==> src/rtl/flag_branch_unit.sv <==
// Architectural Z/N/V flag register and branch-condition resolver.
// Resolved branches are held on br_done/br_taken until acknowledged.
module flag_branch_unit #(
    parameter int CNT_W = 16
) (
    input  logic             clk,
    input  logic             rst_n,
    input  logic             flag_we,
    input  logic [2:0]       flag_mask,
    input  logic             zr_in,
    input  logic             neg_in,
    input  logic             ov_in,
    input  logic             br_valid,
    input  logic [2:0]       br_cond,
    output logic             br_ready,
    output logic             br_done,
    output logic             br_taken,
    input  logic             br_ack,
    input  logic             flush,
    output logic             zr,
    output logic             neg,
    output logic             ov,
    output logic [CNT_W-1:0] resolved_cnt,
    output logic [CNT_W-1:0] taken_cnt,
    output logic             fsm_state
);

    typedef enum logic {
        IDLE = 1'b0,
        HOLD = 1'b1
    } state_t;

    // Handshake: a request transfers on the edge where br_valid & br_ready;
    // the result is offered on br_done and consumed on the edge where
    // br_done & br_ack. br_ready drops while flags are being written so the
    // branch is evaluated one cycle later against the new flags.

    state_t state, state_nxt;
    logic   accept;
    logic   cond_true;
    logic   taken_nxt;

    always_comb begin
        cond_true = 1'b0;
        case (br_cond)
            3'b000:  cond_true = ~zr;
            3'b001:  cond_true = zr;
            3'b010:  cond_true = ~zr & ~neg;
            3'b011:  cond_true = neg;
            3'b100:  cond_true = zr | (~zr & ~neg);
            3'b101:  cond_true = neg | zr;
            3'b110:  cond_true = ov;
            default: cond_true = 1'b1;
        endcase
    end

    assign br_ready  = ~flag_we & ~flush & ((state == IDLE) | br_ack);
    assign accept    = br_valid & br_ready;
    assign br_done   = (state == HOLD);
    assign fsm_state = state;

    always_comb begin
        state_nxt = state;
        taken_nxt = br_taken;
        if (flush) begin
            state_nxt = IDLE;
            taken_nxt = 1'b0;
        end else if (accept) begin
            state_nxt = HOLD;
            taken_nxt = cond_true;
        end else if ((state == HOLD) && br_ack) begin
            state_nxt = IDLE;
        end
    end

    always_ff @(posedge clk or negedge rst_n) begin
        if (!rst_n) begin
            state    <= IDLE;
            br_taken <= 1'b0;
        end else begin
            state    <= state_nxt;
            br_taken <= taken_nxt;
        end
    end

    // Flags are independent of flush: a squashed branch never un-commits ALU flags.
    always_ff @(posedge clk or negedge rst_n) begin
        if (!rst_n) begin
            zr  <= 1'b0;
            neg <= 1'b0;
            ov  <= 1'b0;
        end else if (flag_we) begin
            if (flag_mask[2]) zr  <= zr_in;
            if (flag_mask[1]) neg <= neg_in;
            if (flag_mask[0]) ov  <= ov_in;
        end
    end

    always_ff @(posedge clk or negedge rst_n) begin
        if (!rst_n) begin
            resolved_cnt <= '0;
            taken_cnt    <= '0;
        end else if (accept) begin
            resolved_cnt <= resolved_cnt + CNT_W'(1);
            taken_cnt    <= taken_cnt + CNT_W'(cond_true);
        end
    end

endmodule

==> config.mk <==
export PLATFORM = ihp-sg13g2
export DESIGN_NAME = flag_branch_unit
export DESIGN_NICKNAME = d
export VERILOG_FILES = /design/src/rtl/flag_branch_unit.sv
export SDC_FILE = /design/constraint.sdc
export NUM_CORES = 1
export LEC_CHECK = 0
export BUFFER_PORTS_ARGS = -buffer_cell sg13g2_buf_1
export CAP_MARGIN = 5
export CELL_PAD_IN_SITES_DETAIL_PLACEMENT = 0
export CELL_PAD_IN_SITES_GLOBAL_PLACEMENT = 1
export CORE_ASPECT_RATIO = 1.5
export CORE_MARGIN = 24
export CORE_UTILIZATION = 46
export CTS_BUF_LIST = sg13g2_buf_8
export CTS_CLUSTER_SIZE = 7
export DETAILED_ROUTE_END_ITERATION = 10
export GPL_ROUTABILITY_DRIVEN = 0
export PLACE_DENSITY = 0.89
export SLEW_MARGIN = 20
export SYNTH_ARGS = -nofsm -noshare
export SYNTH_HDL_FRONTEND = slang
export SYNTH_SLANG_ARGS = --single-unit
==> constraint.sdc <==
create_clock -name clk -period 3.72 [get_ports clk]
set_clock_uncertainty 0.1 [all_clocks]
set_input_delay 0.372 -clock clk [delete_from_list [all_inputs] [get_ports clk]]
set_output_delay 0.372 -clock clk [all_outputs]
set_load 0.005 [all_outputs]
# Word level (Yosys, flattened, before mapping)
# Cells that the tools add are included.
# Widths: inputs -> output; s select.
# totals
input_bits	15
out_inout_bits	39
regBits	37
wordCells	40
# op_classes
n_eq_ne	6
reduce_logical	7
bitwise_logic	12
mux	6
addsub	2
# ops
op	n
$add 16x1->16	1
$add 16x1->16 const B	1
$eq 3x3->1 const B	3
$pmux 1 s7	1
$eq 3x2->1 const B	2
$reduce_and 2->1	3
$mux 1	5
$not 1->1	5
$and 1x1->1	4
$eq 3x1->1 const B	1
$logic_not 3->1	1
$or 1x1->1	3
$reduce_bool 3->1	1
$reduce_bool 2->1	1
$logic_and 1x1->1	1

# Longest topological paths before layout
# Gate-level depths: netlist of run 1.
# logic_depth
word_depth	6
depth_mapped	6
mapped_depth_nobuf	5

# Least setup slack after synthesis of run 1
# No wires, ideal clock.
# synth_timing
kind	input port to flip-flop
from	input br_valid
to	register resolved_cnt[9]
setup_ns	0.123
n_path_buf	0
arrival_ns	1.179
setup_slack_ns	2.318
stages	5
t_required_ns	3.497
path_cell_list	nand4_1 -> nor3_1 -> and4_2 -> nand4_1 -> xnor2_1
# synth_via
elab_chain_len	1
# synth_lines
item	line	text
start: declaration	13	input logic br_valid,
$and 1x1->1	58	assign accept = br_valid & br_ready;
end signal: assignment	104	resolved_cnt <= resolved_cnt + CNT_W'(1);
end: declaration	23	output logic [CNT_W-1:0] resolved_cnt,
# No other way between the ends.
# A chain may end at the register's enable or synchronous reset.

# Final worst setup path of run 1
# layout_timing
from	input br_cond[2]
to	register taken_cnt[4]
# layout_via
elab_chain_len	3
# layout_lines
item	line	text
start: declaration	14	input logic [2:0] br_cond,
$eq 3x3->1 (tied with other cells)	45	case (br_cond)
$pmux 1 s7 *	45	
$add 16x1->16 *	105	taken_cnt <= taken_cnt + CNT_W'(cond_true);
end signal: assignment	105	
end: declaration	24	output logic [CNT_W-1:0] taken_cnt,
# Every way passes the cells marked *; elsewhere a longest branch is shown, timed or not.

==> reports/metrics.cfg, run 1 <==
[status]
outcome = finished clean

[floorplan]
die-area_um2 = 17100
coreArea_um2 = 6310
dieHeight_um = 148
taps = 0
start_util = 0.491
num_rows = 25
io_pins = 54
die_w_um = 115

[clock_tree]
cts_buffer_depth = 2
insertion_delay_ns = 0.17
postCtsSetupBuffers = 0
h-tree-depth = 3
ctsResizeCount = 0
cts_hold_buf = 0
tritoncts.num_buffers = 9
cts_tree = built
clkSlewWorstSetupHoldPaths_ns = 0.02
clock_sinks = 37
root_buffer = buf_8

[sta]
max_slew_margin = 0.832
hold_viol_final = 0
worstMarginPinSlew_ns = 0.422
slew_violations = 0
period_share = 0.401
setup_viol_count_final = 0
hold-worst-slack_ns = 0.173
drv_fanout = 0
fmax_mhz = 671
setup-tns-final_ns = 0
min_period_ns = 1.49
rsz0062_at_grt = false

[power]
power_density_nw_per_um2 = 274
leakagePower_nw = 174
irDropWorstVdd_v = 0.00252

[layout]
area_delta_synth_final_pct = 20.7
fillCellCount = 356
final_common_cell = buf_1
final_cell_mix = 60 x buf_1, 37 x dfrbpq_1, 19 x xnor2_1, 17 x nand2_1, 13 x xor2_1
drive_gt1_frac = 0.0583
antennaDiodeCount = 0
nets = 237

[critical_path]
crit_fanout = 8
ff2ff_path_depth = 6
timing.rr.end = taken_cnt[4]
r2r-start = neg
critPathKind = input pin to flop
cp-start-kind = input pin
crit_path_max_incr_delay_ns = 0.21
crit_chain = buf_1 -> and2_1 -> a221oi_1 -> a21oi_1 -> buf_1 -> nor4_1 -> xor2_1
critPathSlowestCell = nor4_1
r2r_slack_ns = 2.31
crit_arrival_ns = 1.43
path_common_cell = buf_1
crit_required_ns = 3.66
worstSetupEndpointType = flop

[synthesis]
syn_nets = 169
yosys.cell_types.count = 26
syn_area_um2 = 3100
yosys_warnings = 1
ys_seq_area_frac = 0.585
netlist_instances = 154
synth_flop_cell = dfrbpq_1
syn_area_per_cell_um2 = 20.1
ys_seq_elements = 37

[detailed_routing]
ant_nets = 0
wl_per_cell_um = 25.7
via_count = 1261
route.detailed.drc = 0
drt-initial-drc-count = 95
dr.pass1.iters = 4
drt-total-wl_mm = 5.73
vias_per_cell = 5.65

[global_route]
grt_max_degree = 9
overflow = 0
antenna_found_initial = 0
grt_pass1_vias = 1354
grt.total_usage = 0.0509
grt_pass1_wl_mm = 8.99

[worst_hold_path]
hold_end = taken_cnt[15]
min_path_type = flop to flop
whs_path_depth = 1
worstHoldStart = taken_cnt[15]

[place]
dp_hpwl_mm = 4.63
port_buffers = 53

[job]
drv_cap = 0

## metal layers
layer,up-vias,track usage,part of all wire,wire length [um]
Metal1,694,-,-,-
Metal2,553,0.132,0.53,3040
Metal3,14,0.0768,0.46,2630
Metal4,0,0,0.0096,55
Metal5,-,0,0,0
## registers in the layout (all words and copies together) (netlist names)
signal,cells
ov,1
br_done,1
resolved_cnt,16
taken_cnt,16
zr,1
neg,1
br_taken,1
## logic make-up (layout without fill, tap and decap cells)
| logic type | count (synthesis) | after routing | share of synthesized area |
|---|---|---|---|
| and+or+nand+nor | 64 | 64 | 0.200 |
| DFF | 37 | 37 | 0.585 |
| xor gates and xnor gates | 32 | 32 | 0.150 |
| buffers and inverters | 11 | 80 | 0.0217 |
| AOI/OAI and AO/OA | 7 | 7 | 0.0252 |
| muxes | 3 | 3 | 0.0176 |
## worst max path at each step
stage / slack (ns) / endpoint / from
after CTS: 2.24 / taken_cnt[4] / br_cond[2]
final: 2.23 / taken_cnt[4] / br_cond[2]
after global placement: 2.08 / taken_cnt[4] / br_cond[2]
after detailed placement: 2.07 / taken_cnt[4] / br_cond[2]
after floorplan: 2.32 / resolved_cnt[9] / br_valid
after global routing: 2.10 / taken_cnt[5] / br_cond[2]
## where the power goes
| part | internal (mW) | total [mW] | switching [mW] |
|---|---|---|---|
| Sequential | 0.609 | 0.646 | 0.0372 |
| Clock | 0.180 | 0.285 | 0.105 |
| Combinational | 0.0461 | 0.0940 | 0.0479 |
## area by class of cell
| cell class | count | area, um^2 | share of cell area |
|---|---|---|---|
| Inverter | 8 | 43.5 | 0.0117 |
| Sequential cell | 37 | 1810 | 0.485 |
| Multi-Input combinational cell | 106 | 1220 | 0.326 |
| Clock inverter | 3 | 16.3 | 0.00437 |
| Timing Repair Buffer | 60 | 435 | 0.117 |
| Clock buffer | 9 | 212 | 0.0568 |
## critical path: cells and delay by family
kind	cells	cell delay [ns]
buf+inv	2	0.27
compound gates	2	0.36
xor+xnor	1	0.14
simple gates	2	0.30
## per-stage QoR
step                      instances   util  power [mW]  cell area [um^2]  setup slack (ns)
after global routing            223  0.593        1.07              3740              2.10
after global placement          211  0.557       0.748              3510              2.08
after floorplan                 154      -       0.690              3100              2.32
final                           223  0.593        1.02              3740              2.23
after CTS                       223  0.593        1.03              3740              2.24
after detailed placement        211  0.557       0.749              3510              2.07
## cells in the mapped netlist, drive strengths merged, types with 3 or more instances
master | number | area (um^2)
nand2 | 17 | 123
nor2b | 3 | 27.2
inv | 8 | 43.5
nor3 | 8 | 72.6
xor2 | 13 | 189
nand4 | 7 | 76.2
dfrbpq | 37 | 1810
and4 | 3 | 47.2
buf | 3 | 23.6
mux2 | 3 | 54.4
nor4 | 7 | 98.0
nand3 | 8 | 72.6
nor2 | 5 | 36.3
xnor2 | 19 | 276
Power figures use the tool's default switching activity.
==> run 2: changes to the inputs <==
--- a/config.mk
+++ b/config.mk
@@ -11,12 +11,12 @@
 export CELL_PAD_IN_SITES_GLOBAL_PLACEMENT = 1
 export CORE_ASPECT_RATIO = 1.5
 export CORE_MARGIN = 24
-export CORE_UTILIZATION = 46
+export CORE_UTILIZATION = 43
 export CTS_BUF_LIST = sg13g2_buf_8
 export CTS_CLUSTER_SIZE = 7
 export DETAILED_ROUTE_END_ITERATION = 10
 export GPL_ROUTABILITY_DRIVEN = 0
-export PLACE_DENSITY = 0.89
+export PLACE_DENSITY = 0.84
 export SLEW_MARGIN = 20
 export SYNTH_ARGS = -nofsm -noshare
 export SYNTH_HDL_FRONTEND = slang
==> constraint.sdc (replaced) <==
create_clock -name clk -period 1.4 [get_ports clk]
set_clock_uncertainty 0.1 [all_clocks]
set_input_delay 0.14 -clock clk [delete_from_list [all_inputs] [get_ports clk]]
set_output_delay 0.14 -clock clk [all_outputs]
set_load 0.005 [all_outputs]
==> run 2 against run 1 <==
Setup slack worse by 2.1 ns. Critical path depth stayed put. Sequential cell count stayed put.
==> reports/metrics.cfg, run 2 (synthesized netlist as in run 1, its figures left out) <==
[place]
dp_hpwl_mm = 4.85
port_buffers = 53
place_inst = 221
detailedPlace.worstSlack_ns = 0.0593

[detailed_routing]
wl_per_cell_um = 25.2
route.detailed.drc = 0
drt-total-wl_mm = 5.92
dr.pass1.iters = 4
via_count = 1307
drt-initial-drc-count = 57
ant_nets = 0
vias_per_cell = 5.56

[sta]
worstMarginPinSlew_ns = 0.214
setup_viol_count_final = 0
min_period_ns = 1.28
slew_violations = 0
finalWorstSetupSlack_ns = 0.121
hold_viol_final = 0
hold-worst-slack_ns = 0.00580
max_slew_margin = 0.915
period_share = 0.914
setup-tns-final_ns = 0
fmax_mhz = 782
rsz0062_at_grt = false
drv_fanout = 0

[power]
leakagePower_nw = 200
pwr-share-comb = 0.104
p_switching_mw = 0.514
p_total_mw = 2.75
irDropWorstVdd_v = 0.00530
clkPwrFrac = 0.274
seq_power_share = 0.623
internal_power_mw = 2.23
switching_share = 0.187
power_density_nw_per_um2 = 713

[global_route]
grt_pass1_vias = 1382
grt.total_usage = 0.0490
grt_pass1_wl_mm = 9.26
overflow = 0
antenna_found_initial = 0
grt_max_degree = 9

[layout]
nets = 249
final_common_cell = buf_1
final_cell_mix = 68 x buf_1, 35 x dfrbpq_1, 19 x xnor2_1, 17 x nand2_1, 13 x xor2_1
stdcell_count = 235
reg_top3 = resolved_cnt: 16 flops, taken_cnt: 16 flops
area_delta_synth_final_pct = 24.4
fillCellCount = 388
drive_gt1_frac = 0.0851
antennaDiodeCount = 0

[clock_tree]
clkSlewWorstSetupHoldPaths_ns = 0.03
cts_tree = built
h-tree-depth = 3
cts_buffer_depth = 2
insertion_delay_ns = 0.17
tritoncts.num_buffers = 9
root_buffer = buf_8
cts_hold_buf = 0
clock_sinks = 37

[floorplan]
num_rows = 26
die_w_um = 117
dieHeight_um = 152
io_pins = 54
coreArea_um2 = 6790
die-area_um2 = 17800
start_util = 0.456
taps = 0

[critical_path]
crit_required_ns = 1.34
r2r_slack_ns = 0.12
critPathKind = flop to flop
crit_fanout = 8
crit_arrival_ns = 1.22
cp-start-kind = flop
worstSetupEndpointType = flop

[status]
outcome = finished clean

[worst_hold_path]
min_path_type = input pin to flop

[job]
drv_cap = 0

-- run 2: changes by cell type in the layout (fill, tap and decap cells not counted) --
cell and change:
dfrbpq_2 +2, buf_4 +1, nor4_2 +1, buf_1 +8, dfrbpq_1 -2, nor4_1 -1, buf_2 +3
-- run 2: final cells by class --
type	count	area, um^2	share of cell area
inverter	8	43.5	0.0113
clock inverter	3	16.3	0.00424
multi-input combinational	106	1230	0.319
sequential	37	1820	0.472
timing repair buffer	72	535	0.139
clock buffer	9	212	0.0551
-- run 2: worst paths after layout --
path | endpoint | depth (start not counted) | start
hold / removal | br_taken | 2 | flush
setup / recovery | taken_cnt[11] | 7 | neg
min in group asynchronous | resolved_cnt[13] | 1 | rst_n
hold reg to reg | resolved_cnt[15] | 1 | resolved_cnt[15]
max in group asynchronous | resolved_cnt[6] | 3 | rst_n
setup reg to reg | taken_cnt[11] | 7 | neg
-- run 2: what timing repair did --
item,4_1_cts,5_1_grt
gates resized for setup,0,4
setup endpoints to repair,0,4
setup buffers,0,2
-- run 2: power groups by stage --
stage	Combinational, mW	Sequential [mW]	Clock, mW
after global placement	0.286	1.72	0
after detailed placement	0.289	1.72	0
after CTS	0.294	1.71	0.765
after floorplan	0.117	1.72	0
final	0.285	1.71	0.752
after global routing	0.327	1.73	0.804
-- run 2: layer usage --
metal	part of all wire	track usage	vias up	wire length, um
Metal5	0	0	-	0
Metal4	0.014	0	0	80
Metal3	0.45	0.0757	15	2660
Metal2	0.54	0.126	568	3170
Metal1	-	-	724	-
-- run 2: critical path: stages, from the launching register on --
cell      delay, ns
dfrbpq_2       0.20
and2_1         0.08
a221oi_1       0.18
a21oi_1        0.11
buf_4          0.11
buf_2          0.10
nor4_2         0.14
xor2_1         0.13
-- run 2: metrics by stage --
step           area, um^2  utilization
6_report             3850        0.567
5_1_grt              3850        0.567
4_1_cts              3820        0.563
3_5_place_dp         3590        0.529
3_3_place_gp         3590        0.529
2_1_floorplan        3100            -
==> run 3: changes to the inputs <==
--- a/config.mk
+++ b/config.mk
@@ -17,7 +17,9 @@
 export DETAILED_ROUTE_END_ITERATION = 10
 export GPL_ROUTABILITY_DRIVEN = 0
 export PLACE_DENSITY = 0.84
+export SETUP_SLACK_MARGIN = 0.3
 export SLEW_MARGIN = 20
 export SYNTH_ARGS = -nofsm -noshare
 export SYNTH_HDL_FRONTEND = slang
 export SYNTH_SLANG_ARGS = --single-unit
+export TNS_END_PERCENT = 10
==> run 3 against run 2 <==
Clock power is 2% higher. Sequential cell count did not move. Setup slack better by 0.035 ns. Global-route usage fell by 0.085 points. Power up 2.5%. Critical endpoint is now taken_cnt[15].
==> reports/metrics.cfg, run 3 (synthesized netlist as in run 1, its figures left out) <==
[status]
outcome = finished clean

[sta]
worstMarginPinSlew_ns = 0.214
drv_fanout = 0
slew_violations = 0
fmax_mhz = 804
hold_viol_final = 0
rsz0062_at_grt = true
max_slew_margin = 0.915
setup-tns-final_ns = 0
min_period_ns = 1.24
finalWorstSetupSlack_ns = 0.156
setup_viol_count_final = 0
period_share = 0.888
hold-worst-slack_ns = 0.0189

[global_route]
grt_pass1_vias = 1388
use_metal2 = 0.122
grt_util_metal3 = 0.0755
grt.total_usage = 0.0481
antenna_found_initial = 0
overflow = 0
grtUsagemetal4 = 0
top_usage_layer = Metal2
grt_pass1_wl_mm = 9.17
grt_max_degree = 9

[floorplan]
num_rows = 26
io_pins = 54
die_w_um = 117
taps = 0
dieHeight_um = 152
die-area_um2 = 17800
coreArea_um2 = 6790
start_util = 0.456

[place]
dp_hpwl_mm = 4.77
detailedPlace.worstSlack_ns = 0.0595
place_area_um2 = 3600
port_buffers = 53

[power]
clkPwrFrac = 0.272
switching_share = 0.191
internal_power_mw = 2.28
p_total_mw = 2.82
seq_power_share = 0.606
p_switching_mw = 0.539
irDropWorstVdd_v = 0.0102
pwr-share-comb = 0.123
leakagePower_nw = 192
power_density_nw_per_um2 = 690

[clock_tree]
clock_sinks = 37
clkSlewWorstSetupHoldPaths_ns = 0.03
cts_tree = built
h-tree-depth = 3
tritoncts.num_buffers = 9
cts_buffer_depth = 2
cts_hold_buf = 0
insertion_delay_ns = 0.17
root_buffer = buf_8

[layout]
reg_top3 = resolved_cnt: 16 flops, taken_cnt: 16 flops
final_common_cell = buf_1
final_cell_mix = 81 x buf_1, 32 x dfrbpq_1, 19 x xnor2_1, 16 x nand2_1, 14 x inv_1
antennaDiodeCount = 0
area_delta_synth_final_pct = 31.8
nets = 265
drive_gt1_frac = 0.142
fin_area_um2 = 4080

[critical_path]
worstSetupEndpointType = flop
crit_fanout = 3
cp-start-kind = flop
crit_required_ns = 1.35
critPathKind = flop to flop
r2r_slack_ns = 0.16
crit_arrival_ns = 1.19

[worst_hold_path]
min_path_type = input pin to flop

[detailed_routing]
vias_per_cell = 5.43
ant_nets = 0
route.detailed.drc = 0
dr.pass1.iters = 4
drt-total-wl_mm = 6.38
wl_per_cell_um = 25.1
via_count = 1380
drt-initial-drc-count = 61

[job]
drv_cap = 0

==> run 3: timing repair <==
action | CTS | global route
resized for setup | 2 | 17
setup buffers | 9 | 9
endpoints found under the setup margin | 28 | 33
pin swaps | 9 | 20
==> run 3: per-layer routing <==
layer | part of all wire | routed length (um)
Metal5 | 0 | 0
Metal4 | 0.015 | 94
Metal3 | 0.43 | 2730
Metal2 | 0.56 | 3550
==> run 3: path summary, 6_finish.rpt <==
check	start	endpoint	cells after the start
setup / recovery	taken_cnt[11]	taken_cnt[15]	6
hold / removal	flush	br_taken	2
setup reg to reg	taken_cnt[11]	taken_cnt[15]	6
hold reg to reg	taken_cnt[15]	taken_cnt[15]	1
max in group asynchronous	rst_n	resolved_cnt[7]	3
min in group asynchronous	rst_n	taken_cnt[5]	1
==> run 3: power groups by stage <==
stage / clock network [mW] / logic [mW] / registers (mW)
after global placement: 0 / 0.281 / 1.73
after floorplan: 0 / 0.118 / 1.72
final: 0.765 / 0.345 / 1.71
after global routing: 0.826 / 0.396 / 1.72
after detailed placement: 0 / 0.282 / 1.73
after CTS: 0.781 / 0.318 / 1.71
==> run 3: final cells by class <==
type,count,area [um^2]
fillers,354,2710
flip-flops and latches,37,1820
multi-input cells,106,1300
repair buffers,88,677
clock buffers,9,212
inverters,8,43.5
clock inverters,6,32.7
==> run 3: worst max-delay path, stage by stage, from the launching register on <==
cell	delay, ns
dfrbpq_1	0.20
nand4_1	0.13
buf_2	0.12
nor4_1	0.18
nand4_1	0.15
nor3_1	0.13
xor2_1	0.12
==> run 3: per-stage QoR <==
step,utilization,instances
after global placement,0.530,221
after global routing,0.601,254
final,0.601,254
after CTS,0.576,245
after floorplan,-,154
after detailed placement,0.530,221
